File: src/rtl/aer_pkg.sv
// Shared definitions for the AER event receiver: default widths and the
// request/acknowledge handshake state encoding.
package aer_pkg;

   localparam int AER_ADDR_W = 4;
   localparam int AER_TS_W   = 16;

   typedef enum logic [1:0] {
      IDLE = 2'd0,
      ACK  = 2'd1,
      GAP  = 2'd2
   } aer_state_e;

endpackage : aer_pkg

File: src/rtl/sync_fifo.sv
// First-word-fall-through FIFO: the head entry is read combinationally from
// storage; pointers wrap naturally because DEPTH is a power of two.
module sync_fifo #(
   parameter int WIDTH = 20,
   parameter int DEPTH = 8
) (
   input  logic                     clk,
   input  logic                     rst_n,
   input  logic                     push_i,
   input  logic [WIDTH-1:0]         wdata_i,
   input  logic                     pop_i,
   output logic [WIDTH-1:0]         rdata_o,
   output logic [$clog2(DEPTH):0]   level_o,
   output logic                     full_o
);

   localparam int PW = $clog2(DEPTH);
   localparam int LW = PW + 1;

   logic [WIDTH-1:0] mem_q [DEPTH];
   logic [PW-1:0]    wr_ptr_q, wr_ptr_d;
   logic [PW-1:0]    rd_ptr_q, rd_ptr_d;
   logic [LW-1:0]    level_q, level_d;
   logic             push_en;
   logic             pop_en;

   // Full and empty both come from the registered level, so a same-cycle pop
   // never frees space for a same-cycle push.
   assign full_o  = (level_q == LW'(DEPTH));
   assign push_en = push_i && !full_o;
   assign pop_en  = pop_i && (level_q != '0);

   always_comb begin
      wr_ptr_d = wr_ptr_q;
      rd_ptr_d = rd_ptr_q;
      level_d  = level_q;
      if (push_en) wr_ptr_d = wr_ptr_q + PW'(1);
      if (pop_en)  rd_ptr_d = rd_ptr_q + PW'(1);
      case ({push_en, pop_en})
         2'b10:   level_d = level_q + LW'(1);
         2'b01:   level_d = level_q - LW'(1);
         default: level_d = level_q;
      endcase
   end

   always_ff @(posedge clk or negedge rst_n) begin
      if (!rst_n) begin
         wr_ptr_q <= '0;
         rd_ptr_q <= '0;
         level_q  <= '0;
      end else begin
         wr_ptr_q <= wr_ptr_d;
         rd_ptr_q <= rd_ptr_d;
         level_q  <= level_d;
      end
   end

   always_ff @(posedge clk) begin
      if (push_en) mem_q[wr_ptr_q] <= wdata_i;
   end

   assign rdata_o = mem_q[rd_ptr_q];
   assign level_o = level_q;

endmodule : sync_fifo

File: src/rtl/aer_event_receiver.sv
// AER receiver: captures arbiter requests with a timestamp into a FIFO using
// an IDLE -> ACK -> GAP handshake so each neuron gets a cycle to retract.
module aer_event_receiver
   import aer_pkg::*;
#(
   parameter int ADDR_W = AER_ADDR_W,
   parameter int TS_W   = AER_TS_W,
   parameter int DEPTH  = 8
) (
   input  logic                     clk,
   input  logic                     rst_n,
   input  logic                     spike_in,
   input  logic [ADDR_W-1:0]        address_in,
   output logic                     ack_out,
   input  logic                     tick_en,
   output logic                     evt_valid,
   input  logic                     evt_ready,
   output logic [ADDR_W-1:0]        evt_addr,
   output logic [TS_W-1:0]          evt_time,
   output logic [$clog2(DEPTH):0]   fifo_level,
   output logic                     full
);

   localparam int EW = ADDR_W + TS_W;

   aer_state_e          state_q, state_d;
   logic                ack_q, ack_d;
   logic [TS_W-1:0]     ts_q, ts_d;
   logic                push;
   logic                pop;
   logic [EW-1:0]       head_data;

   always_comb begin
      state_d = state_q;
      push    = 1'b0;
      case (state_q)
         IDLE: begin
            if (spike_in && !full) begin
               push    = 1'b1;
               state_d = ACK;
            end
         end
         ACK:     state_d = GAP;
         GAP:     state_d = IDLE;
         default: state_d = IDLE;
      endcase
   end

   // Acknowledge is a flop that mirrors the ACK state, never a decode glitch.
   assign ack_d = (state_d == ACK);
   assign ts_d  = tick_en ? ts_q + TS_W'(1) : ts_q;

   always_ff @(posedge clk or negedge rst_n) begin
      if (!rst_n) begin
         state_q <= IDLE;
         ack_q   <= 1'b0;
         ts_q    <= '0;
      end else begin
         state_q <= state_d;
         ack_q   <= ack_d;
         ts_q    <= ts_d;
      end
   end

   assign evt_valid = (fifo_level != '0);
   assign pop       = evt_valid && evt_ready;

   sync_fifo #(
      .WIDTH (EW),
      .DEPTH (DEPTH)
   ) u_fifo (
      .clk     (clk),
      .rst_n   (rst_n),
      .push_i  (push),
      .wdata_i ({address_in, ts_q}),
      .pop_i   (pop),
      .rdata_o (head_data),
      .level_o (fifo_level),
      .full_o  (full)
   );

   assign {evt_addr, evt_time} = head_data;
   assign ack_out              = ack_q;

endmodule : aer_event_receiver

File: config.mk
export PLATFORM = asap7
export DESIGN_NAME = aer_event_receiver
export DESIGN_NICKNAME = d
export VERILOG_FILES = /design/src/rtl/aer_pkg.sv /design/src/rtl/sync_fifo.sv /design/src/rtl/aer_event_receiver.sv
export SDC_FILE = /design/constraint.sdc
export NUM_CORES = 1
export LEC_CHECK = 0
export ABC_AREA = 1
export BUFFER_PORTS_ARGS = -buffer_cell BUFx2_ASAP7_75t_R
export CAP_MARGIN = 15
export CORE_UTILIZATION = 55
export CORNER = WC
export CTS_CLUSTER_DIAMETER = 5
export DETAILED_ROUTE_END_ITERATION = 16
export PLACE_DENSITY = 0.72
export SYNTH_ARGS = -nofsm -noshare
export SYNTH_HDL_FRONTEND = slang
export SYNTH_SLANG_ARGS = --single-unit
File: constraint.sdc
# times in ps, capacitances in fF
create_clock -name clk -period 450 [get_ports clk]
set_input_delay 67.5 -clock clk [delete_from_list [all_inputs] [get_ports clk]]
set_output_delay 67.5 -clock clk [all_outputs]
set_load 5 [all_outputs]
* Word level (Yosys, flattened, before mapping)
Memories as Yosys holds them, arrays and structs flattened. Cells that the tools add are included.
Word-level totals: register bits 29, latch bits 0, RAM bits 160, bits in read-only memories 0, input port bits 9, output and inout bits 27, logic and storage cells 32, memories kept 1
Operators by class: add/subtract/negate cells 5, multipliers 0, div/mod/pow operators 0, magnitude comparators 0, equality and inequality tests 5, shift-type cells 0, muxes and demuxes 7, bitwise logic cells 0, reduce and logical (&&, ||, !) cells 8
Memories:
- u_fifo.mem_q | depth 8, width 20, rd ports 1, clocked after Yosys merged registers in 0, wr ports 1, line sync_fifo.sv:20 | logic [WIDTH-1:0] mem_q [DEPTH];
Operators with widths (count):
- $add A16 B1 Y16 const B | 1
- $pmux W4 S2 | 1
- $add A3 B1 Y3 const B | 2
- $eq A2 B1 Y1 const B | 3
- $add A4 B1 Y4 const B | 1
- $eq A4 B4 Y1 const B | 1
- $logic_and A1 B1 Y1 | 4
- $mux W1 | 4
- $pmux W2 S2 | 1
- $reduce_bool A4 Y1 | 1
- $sub A4 B1 Y4 const B | 1
- $eq A2 B2 Y1 const B | 1
- $logic_not A2 Y1 | 1
- $mux W2 | 1
- $reduce_bool A2 Y1 | 1
- $logic_not A1 Y1 | 1

* Depth between registers and ports, before layout
Gate-level depths: netlist of the first run.
depth after elaboration 8, mapped depth 10, gate-level depth less buffers 9

* Cells and area by module
A second synthesis of the first run with hierarchy kept.
Unflattened totals: cell total of the unflattened synthesis 1168, area, all modules 144.896 µm²
By module, submodules not included:
- sync_fifo | instances 1, cells each 1056, area each 128.508 µm², seq. area each 50.447 µm²
- aer_event_receiver | instances 1, cells each 112, area each 16.388 µm², seq. area each 6.823 µm²

* Worst setup path before layout of the first run
Ideal clock, no wire load.
kind reg2out, start point reg u_fifo.rd_ptr_q[1], end point out evt_addr[1], arrival time 392.2 ps, required time 382.5 ps, slack -9.7 ps, stages on the path, launching flop included 7, buffers on the path 1, cells stage by stage DFFASRHQNx1 > NOR2x1 > INVx1 > BUFx2 > OA21x2 > OA21x2 > AOI22x1
On the way: cells in the longest elaborated chain, start to end 1
Ends and longest elaborated chain:
- start, declared | line sync_fifo.sv:22 | logic [PW-1:0] rd_ptr_q, rd_ptr_d;
- start signal, assigned | line sync_fifo.sv:53 | rd_ptr_q <= rd_ptr_d;
- $mem_v2 Z8 W20
- end, declared | line aer_event_receiver.sv:18 | output logic [ADDR_W-1:0] evt_addr,
Every way passes these cells.

* Worst setup path in the final report of the first run
start point reg u_fifo.rd_ptr_q[0], end point out evt_time[7]
On the way: cells in the longest elaborated chain, start to end 1
Ends and longest elaborated chain:
- $mem_v2 Z8 W20
- end, declared | line aer_event_receiver.sv:19 | output logic [TS_W-1:0] evt_time,
Every way passes these cells.

==> run_results.csv, run 1 <==
group,metric,value,unit
outcome,result_of_the_run,"finished with violations",
outcome,violated_checks,"setup timing",
critical_path,timing.critical_path.required,383,ps
die,num_rows,55,
detailed_routing,route.final.wire_length,2.36,mm
pwr,sequentialPowerShare,36.3,%
pwr,total_leakage_power,1.63,uW
critical_path,critPathArrivalTime,488,ps
synthesis,synth-seq-area-share,45.9,%
critical_path,timing.critical_path.mode_cell,"OA21x2_ASAP7_75t_R",
pwr,clockPowerShare,14.8,%
pwr,p_int,1540,uW
synthesis,synth.yosys.warnings,1,
global_routing,maximum_number_of_pins_on_one_net_before_global_route_repair,27,
sta,post-route-min-period,556,ps
cts,cts_inserted_buffers,17,
synthesis,post_synth_inst_count,897,
cts,htreeDepth,4,
flow_run,number_of_max_cap_violations,0,
cells_and_area,num-fill-cells,1099,
cts,clk_root_buffer_cell,"BUFx4_ASAP7_75t_R",
pwr,vdd_ir_drop_max,6.29,mV
die,floorplan.io_pins,36,
detailed_routing,wl_m3,1.16,mm
sta,setup_tns,-1973,ps
sta,tightestPinTransition,137,ps
cts,path_clk_slew,28,ps
die,initial_utilization,55.9,%
die,die_y,17.1,um
sta,relSlewSlack,57.2,%
cells_and_area,antenna_cells,0,
synthesis,syn_area_per_cell,0.139,um2
critical_path,cell_family_with_the_largest_share_of_critical_path_delay,"buffers and inverters",
critical_path,worst_path_class_setup,"reg2out",
min_path,hp-class,"in2reg",
detailed_routing,route.detailed.wl_per_inst,2.08,um
global_routing,grt-ovfl-total,0,
detailed_routing,m4_length,187,um
cts,clk_path_buf_depth,2,
sta,final-max-slew-violation-count,0,
detailed_routing,detail_route.drc_violations,0,
global_routing,grt_pass1_wl,3.72,mm
cts,insertion_delay_of_the_later_clocked_pin_in_the_worst_skew_pair,127,ps
die,die_area,291,um2
sta,fmax,1.80,GHz
critical_path,crit_path_top_delay_cell,"DFFASRHQNx1_ASAP7_75t_R",
cts,tritoncts_num_sinks,188,
sta,layout_worst_path_cycle_share,124,%
synthesis,post_synth_instance_area,125,um2
critical_path,critical_path.max_stage_delay,105,ps
cells_and_area,syn_to_final_growth,15.0,%
die,core-area,223,um2
detailed_routing,dr_total_vias,8074,
min_path,min_path_cells,3,
sta,postLayoutSetupSlackWorst,-106,ps
cts,tritoncts,"built",
critical_path,timing.critical_path.to_type,"output pin",
critical_path,worstSetupStartpointType,"register",
detailed_routing,drt_iter0_drc,178,
die,die_extent_in_x,17.1,um
place,final_weighted_congestion_in_routability_driven_placement,0.576,
detailed_routing,dr.pass1.iters,4,
sta,setup_violations,20,
synthesis,ys_ff_latch,188,
pwr,power.switching,845,uW
cells_and_area,final_layout_size_suffix_gt1_share,29.5,%
synthesis,synthFlopType,"DFFHQNx1_ASAP7_75t_R",
critical_path,worstRegToRegCells,10,
sta,skew,9.65,ps
place,placement.cell_area,133,um2
sta,rsz0062_at_grt,"yes",
synthesis,share_of_async_settable_or_async_resettable_flops_after_synthesis,14.9,%
place,placement.io_buffers,35,
pwr,p_sw_share,35.3,%
sta,hold_viol_final,0,
cells_and_area,final_design_area_no_fill,143,um2
pwr,power_density,16700,nW/um2
critical_path,crit_path_cell_count,8,
critical_path,worst-path-buf-inv,4,
global_routing,grt_pass1_vias,7262,
global_routing,grt_use_total,10.2,%
detailed_routing,viasPerCell,7.09,
cells_and_area,finish.net_count,1026,
synthesis,synth_cell_type_count,35,
critical_path,worstPathCellList,"INVx2 > NOR2x2 > INVx3 > BUFx6f > OA21x2 > OA21x2 > AOI22x1 > BUFx3",
pwr,pwr-share-comb,49.0,%
critical_path,path_max_fanout,8,
detailed_routing,drt.antenna.violating_nets,0,
place,hpwlAfterDp,1.61,mm
detailed_routing,wirelength_m2,983,um
==> area by class of cell <==
cell class                      count  area (um2)  share of cell area (%)
Tap cell                          110        3.21                    2.24
Tie cell                           28        1.22                   0.854
Inverter                           64        3.03                    2.12
Timing Repair Buffer              133        12.9                    8.97
Clock buffer                       24        5.42                    3.78
Sequential cell                   188        57.3                    39.9
Timing Repair inverter              1      0.0583                  0.0407
Multi-Input combinational cell    584        59.4                    41.4
Clock inverter                      7       0.919                   0.641
==> placed cells by master (no fill, tap or decap), types with 7 or more instances in the layout <==
cell,synthesis,final
BUFx3_ASAP7_75t_R,2,35
AOI22x1_ASAP7_75t_R,17,17
AO21x2_ASAP7_75t_R,40,41
AOI21x1_ASAP7_75t_R,7,7
AOI221x1_ASAP7_75t_R,12,12
OA21x2_ASAP7_75t_R,37,37
AO21x1_ASAP7_75t_R,204,203
DFFHQNx1_ASAP7_75t_R,160,160
BUFx2_ASAP7_75t_R,41,63
INVx1_ASAP7_75t_R,60,55
TIEHIx1_ASAP7_75t_R,1,28
DFFASRHQNx1_ASAP7_75t_R,28,28
BUFx10_ASAP7_75t_R,0,16
NOR2x1_ASAP7_75t_R,183,181
XOR2x2_ASAP7_75t_R,21,21
NAND2x1_ASAP7_75t_R,8,8
BUFx6f_ASAP7_75t_R,5,32
==> synth_stat cells (4+ instances only) <==
cell | count | area, um2
AO21x1_ASAP7_75t_R | 204 | 17.8
NOR2x1_ASAP7_75t_R | 183 | 16.0
DFFHQNx1_ASAP7_75t_R | 160 | 46.7
INVx1_ASAP7_75t_R | 60 | 2.62
BUFx2_ASAP7_75t_R | 41 | 2.99
AO21x2_ASAP7_75t_R | 40 | 4.08
OA21x2_ASAP7_75t_R | 37 | 3.78
DFFASRHQNx1_ASAP7_75t_R | 28 | 10.6
XOR2x2_ASAP7_75t_R | 21 | 3.37
AOI22x1_ASAP7_75t_R | 17 | 2.48
AOI221x1_ASAP7_75t_R | 12 | 2.45
BUFx4f_ASAP7_75t_R | 12 | 1.40
NAND2x1_ASAP7_75t_R | 8 | 0.700
AND3x1_ASAP7_75t_R | 7 | 0.612
AOI21x1_ASAP7_75t_R | 7 | 0.816
AND3x4_ASAP7_75t_R | 6 | 1.22
OR3x1_ASAP7_75t_R | 6 | 0.525
BUFx6f_ASAP7_75t_R | 5 | 0.729
OA221x2_ASAP7_75t_R | 5 | 1.17
AND2x2_ASAP7_75t_R | 4 | 0.350
NAND2x2_ASAP7_75t_R | 4 | 0.583
NAND3x1_ASAP7_75t_R | 4 | 0.642
NOR2x2_ASAP7_75t_R | 4 | 0.583
OAI21x1_ASAP7_75t_R | 4 | 0.467
==> final timing paths <==
check	from	endpoint	slack [ps]
worst max-delay path	u_fifo.rd_ptr_q[0]	evt_time[7]	-106
worst min-delay path	address_in[1]	u_fifo.mem_q[6][17]	13
worst max register to register	u_fifo.level_o[2]	u_fifo.level_o[3]	5
worst min register to register	ts_q[14]	ts_q[14]	84
max in group asynchronous	rst_n	ts_q[9]	304
min in group asynchronous	rst_n	ts_q[8]	21
==> tightest hold or removal path: stages <==
cell                delay [ps]
BUFx2_ASAP7_75t_R           23
BUFx2_ASAP7_75t_R           37
AO21x1_ASAP7_75t_R          35
==> layer usage <==
layer  part of all wire, %  global-route usage (%)
M6                       0                       0
M4                     7.9                    2.55
M2                      42                    24.6
M7                       0                       0
M5                     1.3                    1.75
M3                      49                    20.6
==> what timing repair did <==
| item | 4_1_cts | 5_1_grt |
|---|---|---|
| endpoints found under the setup margin | 34 | 79 |
| hold buffers | 8 | 0 |
| resized for setup | 50 | 12 |
| cloned | 2 | 0 |
| pin swaps | 3 | 11 |
| endpoints found under the hold margin | 60 | 0 |
| setup buffers | 11 | 9 |
==> power by group through the flow <==
stage | Sequential [uW] | Combinational, uW | Clock [uW]
after detailed placement | 879 | 1090 | 0
after global placement | 881 | 1080 | 0
final | 867 | 1170 | 353
after global routing | 878 | 1220 | 367
after CTS | 867 | 1150 | 356
after floorplan | 868 | 905 | 0
==> registers in the layout, summed over array words and instances (netlist names) <==
| name | cells |
|---|---|
| ts_q | 16 |
| u_fifo.mem_q | 160 |
| u_fifo.level_o | 4 |
| u_fifo.wr_ptr_q | 3 |
| state_q | 2 |
| u_fifo.rd_ptr_q | 3 |
==> kinds of logic after synthesis <==
family | after synthesis | synth area share [%]
AO/OA/AOI/OAI | 333 | 27.3
AND/OR/NAND/NOR | 228 | 17.2
flip-flops | 188 | 45.9
buffers and inverters | 124 | 6.55
XOR/XNOR | 23 | 2.97
other | 1 | 0.0351
==> per-stage QoR <==
stage	util, %	instances	hold slack [ps]	power (uW)	setup slack, ps
5_1_grt	64.3	1139	7.60	2470	-122
4_1_cts	63.8	1130	11.4	2380	-104
3_3_place_gp	59.8	1078	83.1	1960	-8.46
3_5_place_dp	59.8	1078	84.5	1970	-10.1
6_report	64.3	1139	12.9	2390	-106
2_1_floorplan	-	924	39.3	1770	2.62
(Power assumes the default switching activity.)
==> inputs of run 2 (changes only) <==
clock period = 610 ps   (was 450 ps; I/O delays follow)
==> run 2 against run 1 <==
The run now ends clean. Total power shrank 29%. First-iteration DRC count grew 28%. Sequential power shrank 26%. Final cell count shrank 5.9%. Global-route usage shrank 0.18 points. Count of clock-buffer cells in the layout shrank 3. Critical path type unchanged. Critical endpoint is now evt_time[1].
==> run_results.csv, run 2 (same netlist as run 1, synthesis figures left out) <==
group,metric,value,unit
cells_and_area,syn_to_final_growth,10.2,%
critical_path,timing.critical_path.required,519,ps
flow_run,number_of_max_cap_violations,0,
sta,relSlewSlack,38.3,%
pwr,clockPowerShare,15.3,%
cells_and_area,final_layout_size_suffix_gt1_share,24.1,%
die,die_extent_in_x,17.1,um
sta,holdWs,12.0,ps
cts,tritoncts_num_sinks,188,
detailed_routing,drt.antenna.violating_nets,0,
sta,rsz0062_at_grt,"yes",
cells_and_area,finish.net_count,958,
die,die_y,17.1,um
global_routing,grt_use_total,9.98,%
place,final_weighted_congestion_in_routability_driven_placement,0.545,
outcome,result_of_the_run,"finished, final reports clean",
critical_path,reg2reg_from,"u_fifo.level_o[2]",
detailed_routing,drt_iter0_drc,227,
sta,skew,8.72,ps
die,core-area,223,um2
pwr,power.switching,619,uW
pwr,pwr-share-comb,46.8,%
critical_path,worstSetupStartpointType,"register",
die,die_area,291,um2
sta,hold_viol_final,0,
pwr,sequentialPowerShare,37.9,%
cts,clk_root_buffer_cell,"BUFx4_ASAP7_75t_R",
pwr,vdd_ir_drop_max,4.16,mV
min_path,hp-class,"in2reg",
pwr,p_int,1080,uW
place,hpwlAfterDp,1.45,mm
cts,htreeDepth,4,
global_routing,maximum_number_of_pins_on_one_net_before_global_route_repair,41,
place,post-place-ws,84.0,ps
pwr,power_density,12400,nW/um2
pwr,p_sw_share,36.4,%
cts,cts_inserted_buffers,17,
detailed_routing,dr_total_vias,7786,
global_routing,grt_pass1_vias,7114,
sta,setup_violations,0,
critical_path,critPathArrivalTime,503,ps
cells_and_area,largest_register_ff_count,160,
sta,final-max-slew-violation-count,0,
detailed_routing,viasPerCell,7.26,
cells_and_area,layout.cells.most_common,"AO21x1_ASAP7_75t_R",
min_path,worst_hold_startpoint,"tick_en",
critical_path,ff2ff_setup_slack,95,ps
die,floorplan.io_pins,36,
cts,path_clk_slew,29,ps
sta,setup_tns,0,ps
sta,postLayoutSetupSlackWorst,15.8,ps
cts,clk_path_buf_depth,2,
cts,tritoncts,"built",
critical_path,timing.critical_path.to_type,"output pin",
critical_path,worstRegToRegCells,10,
cts,insertion_delay_of_the_later_clocked_pin_in_the_worst_skew_pair,127,ps
min_path,min_path_cells,2,
critical_path,path_max_fanout,11,
die,initial_utilization,55.9,%
cells_and_area,layout_common_cells,"AO21x1_ASAP7_75t_R, NOR2x1_ASAP7_75t_R, DFFHQNx1_ASAP7_75t_R",
critical_path,worst_path_class_setup,"reg2out",
global_routing,grt_pass1_wl,3.66,mm
cells_and_area,antenna_cells,0,
place,placement.io_buffers,35,
sta,tightestPinTransition,197,ps
detailed_routing,route.detailed.wl_per_inst,2.14,um
sta,layout_worst_path_cycle_share,97.4,%
global_routing,grt-ovfl-total,0,
critical_path,rr_endpoint,"u_fifo.mem_q[7][7]",
detailed_routing,dr.pass1.iters,4,
detailed_routing,route.final.wire_length,2.30,mm
die,num_rows,55,
detailed_routing,detail_route.drc_violations,0,
sta,post-route-min-period,594,ps
pwr,total_leakage_power,1.44,uW
sta,fmax,1.68,GHz
min_path,min_delay_worst_endpoint,"ts_q[0]",
cells_and_area,top_register,"u_fifo.mem_q",
==> run 2: routing by layer <==
layer	track usage (%)	wire [um]	vias to the layer above
M7	0	0	-
M6	0	0	0
M5	1.84	41	0
M4	2.79	214	42
M3	19.3	1090	388
M2	24.9	944	4284
M1	-	-	3072
==> run 2: stage by stage <==
| stage | instance area (um2) | total power, uW | std cells | util, % |
|---|---|---|---|---|
| 5_1_grt | 137 | 1760 | 1072 | 61.6 |
| 6_report | 137 | 1700 | 1072 | 61.6 |
| 3_3_place_gp | 128 | 1410 | 1026 | 57.4 |
| 3_5_place_dp | 128 | 1410 | 1026 | 57.4 |
| 2_1_floorplan | 126 | 1310 | 924 | - |
| 4_1_cts | 137 | 1690 | 1069 | 61.3 |
==> run 2: worst max path at each step <==
stage	from	to	slack, ps	cells past startpoint
after floorplan	u_fifo.rd_ptr_q[1]	evt_addr[1]	126	6
after global placement	u_fifo.rd_ptr_q[0]	evt_time[2]	85	7
after detailed placement	u_fifo.rd_ptr_q[1]	evt_time[7]	84	7
after CTS	u_fifo.rd_ptr_q[0]	evt_time[2]	8	8
after global routing	u_fifo.rd_ptr_q[1]	evt_time[10]	-4	6
final	u_fifo.rd_ptr_q[1]	evt_time[1]	16	8
==> run 2: timing repair <==
item	CTS	global route
gates resized for setup	26	10
hold endpoints to repair	8	0
setup buffers	9	3
hold buffers	1	0
setup endpoints to repair	20	19
gates cloned	1	0
==> run 2: power groups by stage <==
stage                     registers, uW  logic [uW]  clock network, uW
after detailed placement            655         759                  0
after floorplan                     641         666                  0
final                               644         797                260
after CTS                           644         789                262
after global routing                653         835                271
after global placement              656         755                  0
==> run 2: critical path, stage by stage (launching register included) <==
cell and delay, ps:
DFFASRHQNx1_ASAP7_75t_R 101, BUFx6f_ASAP7_75t_R 40, NOR2x1_ASAP7_75t_R 28, INVx3_ASAP7_75t_R 26, BUFx6f_ASAP7_75t_R 38, OA21x2_ASAP7_75t_R 39, OA21x2_ASAP7_75t_R 27, AOI22x1_ASAP7_75t_R 23
BUFx2_ASAP7_75t_R 50
==> run 2: cell type report <==
cell class	instances	area [um2]
fill	1153	85.5
multi-input combinational	584	59.3
sequential	188	57.3
timing repair buffer	66	6.08
clock buffer	21	4.80
tap	110	3.21
inverter	64	3.00
clock inverter	11	2.52
tie	28	1.22
==> inputs of run 3 (changes only) <==
clock period = 706 ps   (was 610 ps; I/O delays follow)
==> run 3 against run 2 <==
Core utilization fell by 1.6 points. Largest cell class unchanged. Count of clock-buffer cells in the layout up 4. First-iteration DRC count is 32% lower. Routed wire length decreased by 3.3%.
==> run_results.csv, run 3 (same netlist as run 1, synthesis figures left out) <==
group,metric,value,unit
outcome,result_of_the_run,"finished, final reports clean",
sta,skew,9.15,ps
cells_and_area,largest_register_ff_count,160,
detailed_routing,detail_route.drc_violations,0,
die,die_y,17.1,um
critical_path,timing.critical_path.to_type,"output pin",
die,num_rows,55,
cts,clk_path_buf_depth,2,
sta,fmax,1.47,GHz
cells_and_area,final_layout_size_suffix_gt1_share,22.5,%
cts,tritoncts,"built",
critical_path,timing.critical_path.required,600,ps
detailed_routing,dr_total_vias,7712,
critical_path,worstSetupStartpointType,"register",
critical_path,critical_path.max_stage_delay,131,ps
cts,cts_inserted_buffers,17,
global_routing,grt_pass1_wl,3.57,mm
critical_path,ff2ff_setup_slack,143,ps
place,final_weighted_congestion_in_routability_driven_placement,0.555,
pwr,pwr-share-comb,45.1,%
die,die_area,291,um2
global_routing,grt-ovfl-total,0,
critical_path,crit_path_top_delay_cell,"DFFASRHQNx1_ASAP7_75t_R",
critical_path,path_max_fanout,32,
cells_and_area,register_area,57.3,um2
sta,holdWs,12.0,ps
pwr,clockPowerShare,16.1,%
cells_and_area,num-fill-cells,1125,
detailed_routing,wl_m3,1.05,mm
sta,final-max-slew-violation-count,0,
detailed_routing,viasPerCell,7.32,
cells_and_area,layout_common_cells,"AO21x1_ASAP7_75t_R, NOR2x1_ASAP7_75t_R, DFFHQNx1_ASAP7_75t_R",
critical_path,worst-path-buf-inv,3,
sta,rsz0062_at_grt,"no",
cts,clk_root_buffer_cell,"BUFx4_ASAP7_75t_R",
cts,insertion_delay_of_the_later_clocked_pin_in_the_worst_skew_pair,127,ps
sta,setup_tns,0,ps
global_routing,grt_use_total,9.73,%
cts,ctsHoldBuffers,0,
sta,hold_viol_final,0,
min_path,hp-class,"in2async",
detailed_routing,wirelength_m2,961,um
cts,path_clk_slew,27,ps
pwr,p_int,922,uW
cells_and_area,layout.cells.most_common,"AO21x1_ASAP7_75t_R",
detailed_routing,drt.antenna.violating_nets,0,
die,core-area,223,um2
detailed_routing,drt_iter0_drc,155,
critical_path,critPathArrivalTime,573,ps
detailed_routing,route.detailed.wl_per_inst,2.11,um
global_routing,maximum_number_of_pins_on_one_net_before_global_route_repair,44,
cts,htreeDepth,4,
pwr,power_density,10800,nW/um2
sta,setup_violations,0,
detailed_routing,route.final.wire_length,2.22,mm
pwr,power.switching,517,uW
cells_and_area,final_cell_count_no_fill,1053,
critical_path,worst_path_class_setup,"reg2out",
critical_path,worstPathCellList,"INVx3 > BUFx2 > AO21x1 > AO21x1 > AOI22x1 > BUFx2",
detailed_routing,m4_length,175,um
sta,relSlewSlack,36.3,%
cells_and_area,finish.net_count,939,
die,floorplan.io_pins,36,
critical_path,cell_family_with_the_largest_share_of_critical_path_delay,"buffers and inverters",
global_routing,grt_pass1_vias,6970,
cts,tritoncts_num_sinks,188,
cells_and_area,syn_to_final_growth,7.28,%
die,die_extent_in_x,17.1,um
detailed_routing,dr.pass1.iters,4,
place,placement.io_buffers,35,
cells_and_area,antenna_cells,0,
place,post-place-cells,1021,
die,initial_utilization,55.9,%
sta,post-route-min-period,679,ps
cells_and_area,multi_input_area,59.2,um2
sta,tightestPinTransition,204,ps
pwr,total_leakage_power,1.40,uW
cells_and_area,top_register,"u_fifo.mem_q",
sta,layout_worst_path_cycle_share,96.2,%
pwr,vdd_ir_drop_max,3.34,mV
place,hpwlAfterDp,1.39,mm
pwr,sequentialPowerShare,38.8,%
pwr,p_sw_share,35.9,%
flow_run,number_of_max_cap_violations,0,
[run 3: cell count changes in the layout (fill, tap and decap cells not counted), moves of 2 or more]
cell	change
BUFx3_ASAP7_75t_R	-8
BUFx6f_ASAP7_75t_R	-4
BUFx12f_ASAP7_75t_R	-3
CKINVDCx6p67_ASAP7_75t_R	-3
INVx2_ASAP7_75t_R	+3
INVx5_ASAP7_75t_R	-3
BUFx4f_ASAP7_75t_R	-2
CKINVDCx5p33_ASAP7_75t_R	-2
INVx6_ASAP7_75t_R	+2
[run 3: final cells by class]
type	instances	share of cell area, %
tap	110	2.40
clock inverter	7	0.512
timing repair buffer	47	2.66
sequential	188	42.8
clock buffer	25	4.25
inverter	64	2.19
tie	28	0.915
multi-input combinational	584	44.3
[run 3: layer usage]
layer | up-vias | track usage, % | share of wire, %
M4 | 49 | 2.64 | 7.9
M3 | 342 | 18.8 | 47
M1 | 3032 | - | -
M6 | 0 | 0 | 0
M2 | 4289 | 24.1 | 43
M5 | 0 | 2.10 | 1.6
M7 | - | 0 | 0
[run 3: power groups by stage]
stage	combinational [uW]	sequential, uW	clock (uW)
4_1_cts	652	558	233
3_3_place_gp	645	567	0
2_1_floorplan	576	554	0
3_5_place_dp	650	566	0
5_1_grt	683	566	241
6_report	649	558	233
[run 3: worst register-to-register path: stages (launching register included)]
cell,delay (ps)
DFFASRHQNx1_ASAP7_75t_R,138
AND2x4_ASAP7_75t_R,53
NAND2x2_ASAP7_75t_R,27
NAND2x2_ASAP7_75t_R,33
NOR2x2_ASAP7_75t_R,35
NAND2x2_ASAP7_75t_R,32
NOR2x2_ASAP7_75t_R,85
BUFx3_ASAP7_75t_R,82
NOR2x1_ASAP7_75t_R,28
AO21x2_ASAP7_75t_R,40
[run 3: path summary, 6_finish.rpt]
| path | from | to | cells after the start |
|---|---|---|---|
| min | rst_n | ts_q[1] | 1 |
| min reg2reg | ts_q[14] | ts_q[14] | 1 |
| max reg2reg | u_fifo.level_o[1] | u_fifo.mem_q[7][15] | 9 |
| max in group asynchronous | rst_n | u_fifo.rd_ptr_q[0] | 1 |
| max | u_fifo.rd_ptr_q[1] | evt_time[9] | 6 |
| min in group clk | tick_en | ts_q[0] | 2 |
[run 3: metrics by stage]
step	area, um2	power (uW)	utilization (%)	worst slack, ps
finish	134	1440	60.0	26.9
global route	134	1490	60.0	4.97
CTS	134	1440	60.0	6.13
detailed placement	127	1220	57.1	145
global placement	127	1210	57.1	148
floorplan	126	1130	-	208
[run 3: what timing repair did]
action / in CTS / in global routing
resized for setup: 0 / 4
setup buffers: 0 / 0
endpoints found under the setup margin: 0 / 13
